[config.mk]
export PLATFORM = ihp-sg13g2
export DESIGN_NAME = serial_adder
export DESIGN_NICKNAME = d
export VERILOG_FILES = /design/src/rtl/serial_adder.sv
export SDC_FILE = /design/constraint.sdc
export NUM_CORES = 1
export LEC_CHECK = 0
export BUFFER_PORTS_ARGS = -buffer_cell sg13g2_buf_2
export CORE_UTILIZATION = 59
export DETAILED_ROUTE_END_ITERATION = 10
export HOLD_SLACK_MARGIN = 0.03
export PLACE_DENSITY = 0.93
export SLEW_MARGIN = 20
export SYNTH_ARGS = -nofsm -noshare
export SYNTH_HDL_FRONTEND = slang
export SYNTH_SLANG_ARGS = --single-unit
[constraint.sdc]
create_clock -name clk -period 1.5 [get_ports clk]
set_input_delay 0.3 -clock clk [delete_from_list [all_inputs] [get_ports clk]]
set_output_delay 0.3 -clock clk [all_outputs]
set_load 0.005 [all_outputs]
[src/rtl/serial_adder.sv]
// Bit-serial adder: one full-adder step per clock, LSB first.
// The full adder is built from two half adders and an OR of their carries.
// result is only meaningful while done is high and afterwards until the next accepted start.

module half_adder (
   input  logic i_x,
   input  logic i_y,
   output logic o_s,
   output logic o_c
);
   assign o_s = i_x ^ i_y;
   assign o_c = i_x & i_y;
endmodule

module serial_adder #(
   parameter int WIDTH = 8
) (
   input  logic             clk,
   input  logic             rst,
   input  logic             start,
   input  logic [WIDTH-1:0] a,
   input  logic [WIDTH-1:0] b,
   output logic             ready,
   output logic             busy,
   output logic             done,
   output logic [WIDTH:0]   result
);
   // The counter must be able to hold WIDTH without wrapping.
   localparam int CW = $clog2(WIDTH + 1);

   localparam logic [1:0] S_IDLE  = 2'd0;
   localparam logic [1:0] S_SHIFT = 2'd1;
   localparam logic [1:0] S_DONE  = 2'd2;

   logic [1:0]       r_state;
   logic [WIDTH-1:0] r_a;
   logic [WIDTH-1:0] r_b;
   logic [WIDTH-1:0] r_sum;
   logic             r_carry;
   logic [CW-1:0]    r_cnt;

   logic w_s1;
   logic w_c1;
   logic w_s2;
   logic w_c2;
   logic w_fa_carry;

   // First half adder combines the two operand bits.
   half_adder u_ha0 (
      .i_x (r_a[0]),
      .i_y (r_b[0]),
      .o_s (w_s1),
      .o_c (w_c1)
   );

   // Second half adder folds in the carry from the previous bit.
   half_adder u_ha1 (
      .i_x (w_s1),
      .i_y (r_carry),
      .o_s (w_s2),
      .o_c (w_c2)
   );

   // At most one of the two half-adder carries can be set, so OR is the full-adder carry.
   assign w_fa_carry = w_c1 | w_c2;

   // FSM and datapath: load on accepted start, one bit per SHIFT edge, single-cycle DONE.
   always_ff @(posedge clk) begin
      if (rst) begin
         r_state <= S_IDLE;
         r_a     <= '0;
         r_b     <= '0;
         r_sum   <= '0;
         r_carry <= 1'b0;
         r_cnt   <= '0;
      end else begin
         case (r_state)
            S_IDLE: begin
               if (start) begin
                  r_a     <= a;
                  r_b     <= b;
                  r_sum   <= '0;
                  r_carry <= 1'b0;
                  r_cnt   <= '0;
                  r_state <= S_SHIFT;
               end
            end
            S_SHIFT: begin
               // Sum bits enter from the top so the first (LSB) sum ends up in bit 0.
               r_a     <= r_a >> 1;
               r_b     <= r_b >> 1;
               r_sum   <= {w_s2, r_sum[WIDTH-1:1]};
               r_carry <= w_fa_carry;
               r_cnt   <= r_cnt + 1'b1;
               if (r_cnt == CW'(WIDTH - 1)) begin
                  r_state <= S_DONE;
               end
            end
            S_DONE: begin
               r_state <= S_IDLE;
            end
            default: begin
               r_state <= S_IDLE;
            end
         endcase
      end
   end

   assign ready  = (r_state == S_IDLE);
   assign busy   = (r_state == S_SHIFT) || (r_state == S_DONE);
   assign done   = (r_state == S_DONE);
   // The carry flop ends the operation holding the final carry out, which becomes the MSB.
   assign result = {r_carry, r_sum};

endmodule

==> results, run 1 <==
- The flow ran to the end, and the final reports show no timing, DRC or antenna violations.
- The share of total power dissipated in sequential elements is 0.729.
- The post-layout utilization of the core is 0.725.
- The top-level port count is 31.
- Of the total power, the clock network draws 0.181.
- The tool flagged a number of max-cap violations equal to 0.
- The number of antenna violations at the first check in global routing is 0.
- The later pin in the worst-skew pair is clocked with a latency of 0.24 ns.
- The post-layout worst setup margin is around 0.24 ns.
- The detailed-route wire length per cell is around 19 um.
- The endpoint identified for the worst register-to-register timing path is r_a[2]$_SDFFE_PP0P_.
- The H-tree was split into 3 levels.
- The height of the chip is between 100 and 150 um.
- The switching share of power is 0.164.
- The global routing usage summed across all routing layers is 0.0677.
- The largest clock skew in the final design is about 0.01 ns.
- In this run the core area contains 18 standard-cell rows.
- Relative to the synthesized area, the layout overhead comes to 19.1%.
- Cell internal power was estimated by the tool at between 1000 and 1500 uW.
- The max-fanout violation count is 0.
- The detail route stage leaves a number of antenna-violating nets equal to 0.
- The initial DRC count is between 50 and 60.
- The total detailed-routing wirelength is roughly 4600 um.
- After technology mapping, the gate count stands at about 170.
- Among all flip-flop cells after synthesis, the most frequent one is sg13g2_dfrbpq_1.
- The total instance count after detailed placement is roughly 230.
- The element type at the critical path end is an output pin.
- For this run, design rule violations remaining after detail routing come to 0.
- At the worst endpoint, the arrival time is 0.96 ns.
- The post-synth design cell area is 2860 um^2.
- The final instance area is about 3400 um^2.
- Of the available clock period, the critical path in the final layout requires 0.840.
- The depth of the worst hold-timing path is 2.
- The count of buffers added by post-CTS timing repair for setup is 0.
- For this design the ratio of total power to cell area is about 470 nW/um^2.
- The maximum fanout along the worst path is 7.
- Setup repair after global routing left no endpoint under its margin.
- The number of max-slew violations in the final report came to 0.
- Headroom to the max-slew limit came out at 0.912.
- The startpoint of the most critical register-to-register path is r_state[1]$_SDFFE_PP0P_.
- By instance count, the cell type seen most on the critical path is sg13g2_nand2b_1.
- The share of synthesized area in the top cell type comes to 0.530.
- At the worst endpoint, the required time is 1.20 ns.
- The worst-case IR drop observed on VDD is between 2 and 3 mV.
- For this run, the slowest stage of the critical path takes 0.27 ns.
- The share of total power in combinational logic is 0.090.
- The setup slack after placement is 0.410 ns.
- The largest net degree at the start of global routing is 9.
- The total negative slack for setup checks is 0 ns.
- The via count of the first global-routing pass is between 1000 and 1500.
- By count the netlist is led by sg13g2_nor2_1 (38), sg13g2_dfrbpq_1 (31), sg13g2_mux2_1 (16).
- By instance count, the leading cell after synthesis is sg13g2_nor2_1.
- The HPWL after detailed placement is about 3600 um.
- Averaged over all synthesized cells, the footprint is ~17 um^2.
- The kind of path behind the tightest hold check is in2reg.
- The number of buffers and inverters on the critical path is 2.
- The final-stage net count is 259.
- The number of failing hold endpoints at the final stage is 0.
- The number of port buffers is 30.
- The overall die area is between 10000 and 15000 um^2.
- The clock tree buffer depth is 2.
- The number of instances resized during post-cts repair is 0.
- The count of hold-fix buffers inserted at cts is 0.
- The end point of the most critical hold path is r_cnt[0]$_SDFFE_PP0P_.
- The congestion estimate from routability-driven global placement came to approximately 0.48.
- For this run, the number of Yosys warnings is 1.
- The number of tap cells added at floorplan is 0.
- Counting flops and latches in the post-synthesis netlist gives 31.
- The number of failing setup endpoints in the final timing report is 0.
- The instance area after placement is 3320 um^2.
- The number of clock sinks is 31.
- The die is 105 um wide.
- By area the synthesized netlist is led by sg13g2_dfrbpq_1 (53%), sg13g2_mux2_1 (10%), sg13g2_nor2_1 (9.6%).
- Counting cells, the worst reg-to-reg path comes to 5.
- The slack of the worst reg-to-reg path is ~0.46 ns.
- Summed over all cells, the static leakage comes to 0.0933 uW.
- For the pin with the worst max-slew slack, the measured transition is approximately 0.22 ns.
- The routed design could run at a clock period as short as 1.26 ns.
- The first detailed-routing pass took 5 iterations.
- The count of non-filler cells in the finished layout is 239.
- The first global-routing pass estimated around 7800 um of wire.
- The reported net switching power is about 270 uW.
- The family with the most delay on the worst path is flip-flops.
- The nature of the critical path startpoint is a flip-flop.
- The total number of vias is ~1300.
- The critical path class is reg2out.
- Timing would allow up to 793 MHz.
- The beginning of the worst hold path is rst.
- The number of buffers added by the clock tree synthesis step is 9.
- The synthesized netlist contains 26 unique library cells.
- The residual overflow from global routing is 0.
- The share of post-route cells with drive strength above 1 is 0.192.
- The number of antenna diodes in the final layout is 0.
- The sequential-to-total area share from yosys stat is 0.530.
- The biggest area contributor in the post-synthesis netlist is sg13g2_dfrbpq_1.
- The critical path goes through buf_1, nand2b_1, nand2b_1, buf_2.
- The clock transition at the registers of the reported paths is about 0.050 ns.
- The effective utilization at floorplan is 0.609.
- The tree is rooted in a sg13g2_buf_2.
- TritonCTS built the clock tree.
- Using the TritonRoute via totals, the vias-per-cell ratio works out to 5.29.
- The slowest cell on the critical path is sg13g2_dfrbpq_1.
- The core area is between 4000 and 5000 um^2.
## flip-flops by register name (all words and copies together), names as in the netlist
register and flops:
r_state 2, r_b 8, r_a 8, r_sum 8, r_carry 1, r_cnt 4
## cells in the final DEF (no fill, tap or decap), types with 5 or more instances in the layout
cell,instances
sg13g2_buf_2,39
sg13g2_nor2_1,38
sg13g2_dfrbpq_1,31
sg13g2_tiehi,31
sg13g2_mux2_1,16
sg13g2_nor3_1,15
sg13g2_buf_1,12
sg13g2_nand2_1,11
sg13g2_o21ai_1,10
sg13g2_inv_1,9
sg13g2_a22oi_1,5
## logic make-up after synthesis
group | synth area share
flip-flops | 0.530
buffers and inverters | 0.0589
other | 0.00253
XOR/XNOR | 0.0101
AND/OR/NAND/NOR | 0.217
AO/OA/AOI/OAI | 0.0804
multiplexers | 0.101
## power groups by stage
| stage | registers [uW] | clock network [uW] | logic, uW |
|---|---|---|---|
| after floorplan | 1190 | 0 | 109 |
| after global placement | 1190 | 0 | 138 |
| after detailed placement | 1200 | 0 | 143 |
| after CTS | 1180 | 306 | 144 |
| after global routing | 1180 | 348 | 162 |
| final | 1180 | 293 | 145 |
## worst max-delay path by stage
| stage | depth (start not counted) | startpoint | endpoint |
|---|---|---|---|
| 2_1_floorplan | 4 | start | r_cnt[3]$_SDFFE_PP0P_ |
| 3_3_place_gp | 6 | start | r_b[3]$_SDFFE_PP0P_ |
| 3_5_place_dp | 6 | start | r_a[2]$_SDFFE_PP0P_ |
| 4_1_cts | 5 | r_state[1]$_SDFFE_PP0P_ | busy |
| 5_1_grt | 5 | r_state[1]$_SDFFE_PP0P_ | busy |
| 6_report | 4 | r_state[0]$_SDFFE_PP0P_ | busy |
## layout make-up
type                            count  area (um^2)
Sequential cell                    31         1520
Fill cell                         238         1290
Multi-Input combinational cell    116         1170
Timing Repair Buffer               42          359
Tie cell                           31          225
Clock buffer                        9         81.6
Inverter                            9         50.8
Clock inverter                      1         5.44
## stage by stage
step	hold WS [ns]	total power [uW]
floorplan	0.263	1300
global placement	0.269	1330
detailed placement	0.275	1340
CTS	0.238	1630
global route	0.216	1690
finish	0.252	1620
## routing by layer
| metal | up-vias | GRT usage | wire length, um | share of wire |
|---|---|---|---|---|
| Metal1 | 686 | - | - | - |
| Metal5 | - | 0 | 0 | 0 |
| Metal3 | 35 | 0.0955 | 1920 | 0.42 |
| Metal4 | 0 | 0 | 138 | 0.030 |
| Metal2 | 543 | 0.188 | 2510 | 0.55 |
(Power assumes the default switching activity.)
==> run 2, diff against run 1 <==
- ABC_AREA: not set -> 1
- CORE_UTILIZATION: 59 -> 54
- PLACE_DENSITY: 0.93 -> 0.87
- clock period: 1.5 -> 1.24 ns (I/O delays scaled with it)
==> run 2 against run 1 <==
  * Sequential share of layout area grew 0.53 points
  * Final cell count grew 6.7%
  * Register-to-register slack lost 0.27 ns
  * Largest power group unchanged
  * Worst hold slack lost 0.055 ns
  * Largest cell class unchanged
  * Power grew 28%
  * Final area shrank 1.2%
  * Utilization shrank 1.8 points
  * Critical endpoint unchanged
  * Wire length grew 8.1%
  * Clock skew shrank 0.0062 ns
  * Via count grew 4.3%
==> results, run 2 <==
- The most instantiated library cell after synthesis is sg13g2_nand2_1.
- The number of antenna violations at the first check in global routing is 0 (unchanged).
- The largest net degree at the start of global routing is 9 (unchanged).
- The initial DRC count is 116 (+130%).
- The effective utilization at floorplan is 0.562 (-0.0475).
- For this run, the top clock speed supported by timing is between 800 and 900 MHz.
- The setup slack after placement was 0.201 ns (-0.210 ns).
- The flow ran to the end, and the final reports show no timing, DRC or antenna violations.
- The worst hold margin is 0.197 ns (-0.0549 ns).
- The clock tree buffer depth was 2 (unchanged).
- The post-layout worst setup margin is 0.0798 ns (-0.160 ns).
- The portion of total power attributed to the clock network is 0.237 (+0.056).
- In the layout the commonest cells are sg13g2_nand2_1 (36), sg13g2_buf_2 (33), sg13g2_dfrbpq_1 (31), sg13g2_tiehi (31), sg13g2_o21ai_1 (30).
- The number of clock sinks is 31 (unchanged).
- The clock period could shrink to 1.16 ns.
- The number of filler instances in the final layout was 237 (-0.42%).
- The routed wire length on Metal4 is 154 um (+12%).
- The reported net switching power is 342 uW (+29%).
- The core area is 4770 um^2 (+1.4%).
- The global-route track usage on Metal3 is 0.0918 (-0.00374).
- For this run, the leading register cell type out of synthesis is sg13g2_dfrbpq_1.
- Summed over all instances, the cell type with the most area after synthesis is sg13g2_dfrbpq_1.
- The share of total power in combinational logic is 0.079 (-0.011).
- The post-layout utilization of the core is 0.707 (-0.0183).
- The total iterations of the first detailed-routing run came to 4 (-1).
- The global-route wire length before repair came to 7790 um (+0.28%).
- The number of distinct library cells after synthesis is 16 (-38%).
- The placement row count is 18 (unchanged).
- The clock transition at the registers of the reported paths came to 0.04 ns (about the same).
- The count of hold-fix buffers inserted at cts is 0 (unchanged).
- The top-level port count is 31 (unchanged).
- The library cell used most frequently in the layout, excluding fill and tap cells, is sg13g2_nand2_1.
- Ranked by total cell area, the synthesized netlist is headed by sg13g2_dfrbpq_1 (57%), sg13g2_o21ai_1 (10%), sg13g2_nand2_1 (9.8%).
- In the final layout, the registers with the most flip-flops are r_a x8, r_b x8, r_sum x8.
- The nature of the critical path startpoint is a flip-flop.
- The total detailed-routing wirelength is 4940 um (+8.1%).
- The depth of the CTS H-tree was 3 (unchanged).
- The antenna cell count came to 0 (unchanged).
- The count of unresolved DRC violations after routing is 0 (unchanged).
- The number of nets with antenna violations after detailed routing is 0 (unchanged).
- The height of the chip was 105 um (+0.70%).
- The commonest cells after synthesis are sg13g2_nand2_1 (36), sg13g2_dfrbpq_1 (31), sg13g2_o21ai_1 (30).
- The slew of the pin with the lowest slew margin is 0.168 ns (-0.0517 ns).
- The global routing usage summed across all routing layers is 0.0667 (-0.00101).
- The detailed-routed wire length on Metal3 is 1820 um (-5.1%).
- The residual overflow from global routing came to 0 (unchanged).
- The switching share of power came to 0.165 (+0.000482).
- The total instance count after detailed placement came to 241 (+5.2%).
- The total routed wire length on the Metal2 layer was 2960 um (+18%).
- The count of non-filler cells in the finished layout is 255 (+6.7%).
- TritonCTS built the clock tree.
- The post-synth design cell area came to 2680 um^2 (-6.5%).
- The standby leakage power is 0.102 uW (+9.6%).
- The overall die area was 11100 um^2 (+1.4%).
- The final-stage net count is 275 (+6.2%).
- The number of tap cells added at floorplan came to 0 (unchanged).
- The internal power component is 1730 uW (+28%).
- The number of buffers added by the clock tree synthesis step was 9 (unchanged).
- The slack of the worst reg-to-reg path was 0.19 ns (-0.27 ns).
- The post-synthesis register bit count was 31 (unchanged).
- The sequential-to-total area share from yosys stat was 0.567 (+0.0370).
- The area growth from synthesis to layout is 25.9%.
- The via count of the first global-routing pass is 1320 (+3.9%).
- The total number of vias is 1318 (+4.3%).
- The worst endpoint data arrival time is 0.91 ns (-0.05 ns).
- The Metal2 global-route usage is 0.185 (-0.00269).
- STA classifies the critical path endpoint as an output pin.
- The tree is rooted in a sg13g2_buf_4.
- The worst voltage drop across the vdd grid is 5.51 mV (+110%).
- The number of failing setup endpoints in the final timing report came to 0 (unchanged).
- The final estimated routing congestion in global placement was 0.436 (-9.2%).
- The gate count after technology mapping is 176 (+5.4%).
- The power per unit of standard cell area came to 615 nW/um^2 (+30%).
- The kind of path behind the tightest hold check is in2reg.
- The detailed-route wire length per cell is 19.4 um (+1.3%).
- The total of warnings raised by yosys was 1 (unchanged).
- The number of max-slew violations in the final report is 0 (unchanged).
- The mean number of vias per cell is 5.17 (-2.3%).
- The maximum fanout along the worst path is 7 (unchanged).
- The max-cap violation count is 0 (unchanged).
- The number of failing hold endpoints at the final stage is 0 (unchanged).
- The Metal4 routing resource usage after global routing was 0.00221 (+0.00221).
- The most crowded layer after global routing is Metal2.
- The number of port buffers is 30 (unchanged).
- The fraction of power consumed by sequential logic is 0.684 (-0.045).
- The share of post-route cells with drive strength above 1 is 0.192 (-0.000312).
- The detailed-placement wirelength estimate is 3860 um (+8.0%).
- The data required time of the worst path came to 0.99 ns (-0.21 ns).
- The horizontal die dimension is 105 um (+0.70%).
- The largest clock skew in the final design is 0.00357 ns (-0.00617 ns).
- The critical path in this run is classified as reg2out.
- The overall power after layout is 2070 uW (+28%).
- The normalized max-slew margin is 0.933 (+0.0206).
- The max-fanout violation count came to 0 (unchanged).
- The synthesized area per cell was 15.2 um^2 (-11%).
- Of the available clock period, the critical path in the final layout requires 0.936.
- The top-area cell type share of the netlist area is 0.567 (+0.0370).
- The clock latency on the worst-skew pair is 0.22 ns (-0.02 ns).
run 2: worst paths after layout:
kind,startpoint,endpoint,cells after the start
min reg2reg,r_a[5]$_SDFFE_PP0P_,r_a[5]$_SDFFE_PP0P_,2
max reg2reg,r_state[0]$_SDFFE_PP0P_,r_b[1]$_SDFFE_PP0P_,8
min,rst,r_sum[7]$_SDFFE_PP0P_,2
max,r_state[0]$_SDFFE_PP0P_,busy,5
run 2: metrics by stage:
stage	setup TNS, ns	instance area, um^2
floorplan	0	2900
global placement	0	3200
detailed placement	0	3200
CTS	0	3340
global route	-0.00804	3370
finish	0	3370
run 2: final cells by class:
class,instances,area [um^2],area share
flip-flops and latches,31,1520,0.450
repair buffers,48,415,0.123
tie cells,31,225,0.0667
multi-input cells,114,958,0.284
inverters,21,118,0.0350
clock buffers,9,131,0.0388
clock inverters,1,5.44,0.00161
run 2: per-layer routing:
layer / up-vias / part of all wire
Metal1: 719 / -
Metal2: 570 / 0.60
Metal3: 29 / 0.37
Metal4: 0 / 0.031
Metal5: - / 0
run 2: cell families after synthesis:
family                 synth area share
AOI/OAI and AO/OA                 0.169
and+or+nand+nor                   0.189
other                           0.00271
buffers and inverters            0.0725
DFF                               0.567
run 2: power groups by stage:
stage	Combinational, uW	Sequential (uW)	Clock [uW]
3_5_place_dp	155	1430	0
6_report	163	1420	491
4_1_cts	156	1420	503
5_1_grt	187	1420	541
2_1_floorplan	101	1430	0
3_3_place_gp	150	1430	0
run 2: timing repair:
action                     4_1_cts  5_1_grt
setup buffers                    0        4
setup endpoints to repair        1        1
resized for setup                1        1
pin swaps                        0        1
run 2: critical path: stages (launching register included):
cell             delay (ns)
sg13g2_dfrbpq_1        0.24
sg13g2_nand2_2         0.10
sg13g2_buf_2           0.12
sg13g2_buf_2           0.11
sg13g2_nand2b_1        0.05
sg13g2_buf_2           0.07
==> run 3, diff against run 2 <==
- CORE_UTILIZATION: 54 -> 56
- CTS_BUF_LIST: not set -> sg13g2_buf_2 sg13g2_buf_4 sg13g2_buf_8
- PLACE_DENSITY: 0.87 -> 0.9
==> run 3 against run 2 <==
  * First-iteration DRC count is 31% lower
  * Clock skew rose by 0.010 ns
  * Final cell count fell by 2.7%
  * Register-to-register slack lost 0.03 ns
  * Power decreased by 6.7%
  * Final area down 2.9%
  * Flip-flop and latch count unchanged
  * Clock power fell by 26%
  * Via count decreased by 2.9%
  * Fmax is 5.5% higher
  * Non-clock buffer count down 7
  * Critical endpoint unchanged
  * Largest power group unchanged
==> results, run 3 (synthesized netlist as in run 2, its figures left out) <==
- The overall power after layout is 1940 uW (-6.7%).
- The internal power component is 1600 uW (-7.6%).
- The largest registers in the layout are r_a x8, r_b x8, r_sum x8.
- The depth of the CTS H-tree is 3 (unchanged).
- The height of the chip came to 104 um (-1.2%).
- The worst voltage drop across the vdd grid is 6.99 mV (+27%).
- The worst hold margin came to 0.187 ns (-0.0104 ns).
- The core area is 4410 um^2 (-7.5%).
- The number of failing setup endpoints in the final timing report is 0 (unchanged).
- The antenna cell count came to 0 (unchanged).
- The share of post-route cells with drive strength above 1 was 0.194 (+0.00139).
- The routed wire length on Metal4 is 209 um (+36%).
- The global routing usage summed across all routing layers was 0.0652 (-0.00145).
- The number of clock sinks was 31 (unchanged).
- The number of tap cells added at floorplan is 0 (unchanged).
- The count of unresolved DRC violations after routing is 0 (unchanged).
- The via count of the first global-routing pass came to 1205 (-8.7%).
- The number of max-slew violations in the final report is 0 (unchanged).
- The number of instances resized during post-cts repair is 0 (-1).
- The overall die area is 10800 um^2 (-2.4%).
- The total detailed-routing wirelength is 4660 um (-5.5%).
- The maximum fanout along the worst path came to 8 (+1).
- The switching share of power was 0.173 (+0.00787).
- The top-level port count is 31 (unchanged).
- The detailed-routed wire length on Metal3 is 1800 um (-1.2%).
- The library cells used most frequently in the layout, excluding fill and tap cells, are sg13g2_buf_2 (40), sg13g2_nand2_1 (36), sg13g2_dfrbpq_1 (31), sg13g2_tiehi (31), sg13g2_o21ai_1 (30).
- The final estimated routing congestion in global placement is 0.447 (+2.6%).
- The start point of the critical path is r_state[0]$_SDFFE_PP0P_.
- The worst endpoint data arrival time came to 0.85 ns (-0.06 ns).
- The largest clock skew in the final design was 0.0137 ns (+0.0101 ns).
- The residual overflow from global routing was 0 (unchanged).
- The tree is rooted in a sg13g2_buf_2.
- The power per unit of standard cell area was 591 nW/um^2 (-4.0%).
- The count of buffers added by post-CTS timing repair for setup is 0 (unchanged).
- The total negative slack for setup checks is 0 ns (unchanged).
- The element type at the critical path end is an output pin.
- The area growth from synthesis to layout is 22.3%.
- The clock latency on the worst-skew pair came to 0.24 ns (+0.02 ns).
- The detailed-route wire length per cell is 18.8 um (-2.8%).
- The clock tree buffer depth was 2 (unchanged).
- The largest net degree at the start of global routing is 9 (unchanged).
- The number of buffers added by the clock tree synthesis step is 9 (unchanged).
- The slew of the pin with the lowest slew margin was 0.166 ns (-0.00242 ns).
- The share of the clock period used by the worst path is 0.887 (-0.0492).
- The total iterations of the first detailed-routing run was 4 (unchanged).
- The global-route wire length before repair is 7370 um (-5.4%).
- The fraction of power consumed by sequential logic is 0.730 (+0.046).
- The number of failing hold endpoints at the final stage is 0 (unchanged).
- The effective utilization at floorplan is 0.607 (+0.0455).
- The reported net switching power came to 334 uW (-2.2%).
- The placement row count is 17 (-1).
- The startpoint identified for the worst hold timing path is a[7].
- The clock transition at the registers of the reported paths came to 0.06 ns (+0.02 ns).
- The count of hold-fix buffers inserted at cts is 0 (unchanged).
- The number of filler instances in the final layout came to 214 (-9.7%).
- The number of port buffers is 30 (unchanged).
- The normalized max-slew margin is 0.934 (+0.000966).
- The total routed wire length on the Metal2 layer is 2660 um (-10%).
- The run finished with clean final reports.
- The portion of total power attributed to the clock network is 0.188 (-0.049).
- The final-stage net count is 268 (-2.5%).
- The clock period minus worst slack is 1.10 ns (-0.0610 ns).
- STA classifies the critical path startpoint as a flip-flop.
- The highest attainable clock frequency is 910 MHz (+5.5%).
- The standby leakage power was 0.0852 uW (-17%).
- The horizontal die dimension was 104 um (-1.2%).
- The startpoint of the most critical register-to-register path is r_state[0]$_SDFFE_PP0P_.
- The clock tree from TritonCTS is done.
- The mean number of vias per cell is 5.16 (-0.14%).
- The data required time of the worst path came to 0.99 ns (about the same).
- The critical path is of the reg2out type.
- The share of total power in combinational logic came to 0.081 (+0.002).
- In this run the worst hold path is classified as in2reg.
- The number of nets with antenna violations after detailed routing is 0 (unchanged).
- The library cell used most frequently in the layout, excluding fill and tap cells, is sg13g2_buf_2.
- The total number of vias was 1280 (-2.9%).
- The max-fanout violation count came to 0 (unchanged).
- The detailed-placement wirelength estimate is 3520 um (-8.8%).
- The initial DRC count is 80 (-31%).
- Setup repair after global routing left no endpoint under its margin.
- The max-cap violation count was 0 (unchanged).
- The number of antenna violations at the first check in global routing came to 0 (unchanged).
run 3: cell count changes in the layout (fill, tap and decap cells not counted):
| cell | change |
|---|---|
| sg13g2_buf_1 | -6 |
| sg13g2_buf_2 | +7 |
| sg13g2_buf_4 | -8 |
run 3: power by group through the flow:
stage	logic, uW	clock network (uW)	registers, uW
floorplan	101	0	1430
global placement	149	0	1430
detailed placement	154	0	1430
CTS	156	368	1410
global route	181	406	1410
finish	158	364	1410
run 3: area by class of cell:
| type | instances | area (um^2) | area share |
|---|---|---|---|
| Clock buffer | 9 | 81.6 | 0.0249 |
| Clock inverter | 1 | 5.44 | 0.00166 |
| Inverter | 21 | 118 | 0.0360 |
| Multi-Input combinational cell | 114 | 958 | 0.293 |
| Sequential cell | 31 | 1520 | 0.464 |
| Tie cell | 31 | 225 | 0.0687 |
| Timing Repair Buffer | 41 | 368 | 0.112 |
run 3: worst paths after layout:
path / cells after the start / slack, ns / endpoint
worst min-delay path: 3 / 0.19 / r_a[7]$_SDFFE_PP0P_
worst max register to register: 6 / 0.16 / r_a[3]$_SDFFE_PP0P_
worst max-delay path: 4 / 0.14 / busy
worst min register to register: 2 / 0.30 / r_cnt[2]$_SDFFE_PP0P_
run 3: metrics by stage:
| step | instance area (um^2) | setup WS, ns | utilization | cells |
|---|---|---|---|---|
| after floorplan | 2900 | 0.390 | - | 206 |
| final | 3270 | 0.141 | 0.742 | 248 |
| after detailed placement | 3190 | 0.191 | 0.723 | 238 |
| after global placement | 3190 | 0.247 | 0.723 | 238 |
| after CTS | 3270 | 0.121 | 0.742 | 248 |
| after global routing | 3270 | 0.0316 | 0.742 | 248 |
run 3: worst max-delay path, stage by stage (launching register included):
cell and delay (ns):
sg13g2_dfrbpq_1 0.24, sg13g2_nand2_2 0.14, sg13g2_buf_4 0.13, sg13g2_nand2b_1 0.04, sg13g2_buf_2 0.07
run 3: metal layers:
metal | part of all wire | global-route usage | vias to the layer above
Metal1 | - | - | 704
Metal5 | 0 | 0 | -
Metal3 | 0.39 | 0.0889 | 32
Metal4 | 0.045 | 0 | 0
Metal2 | 0.57 | 0.185 | 544
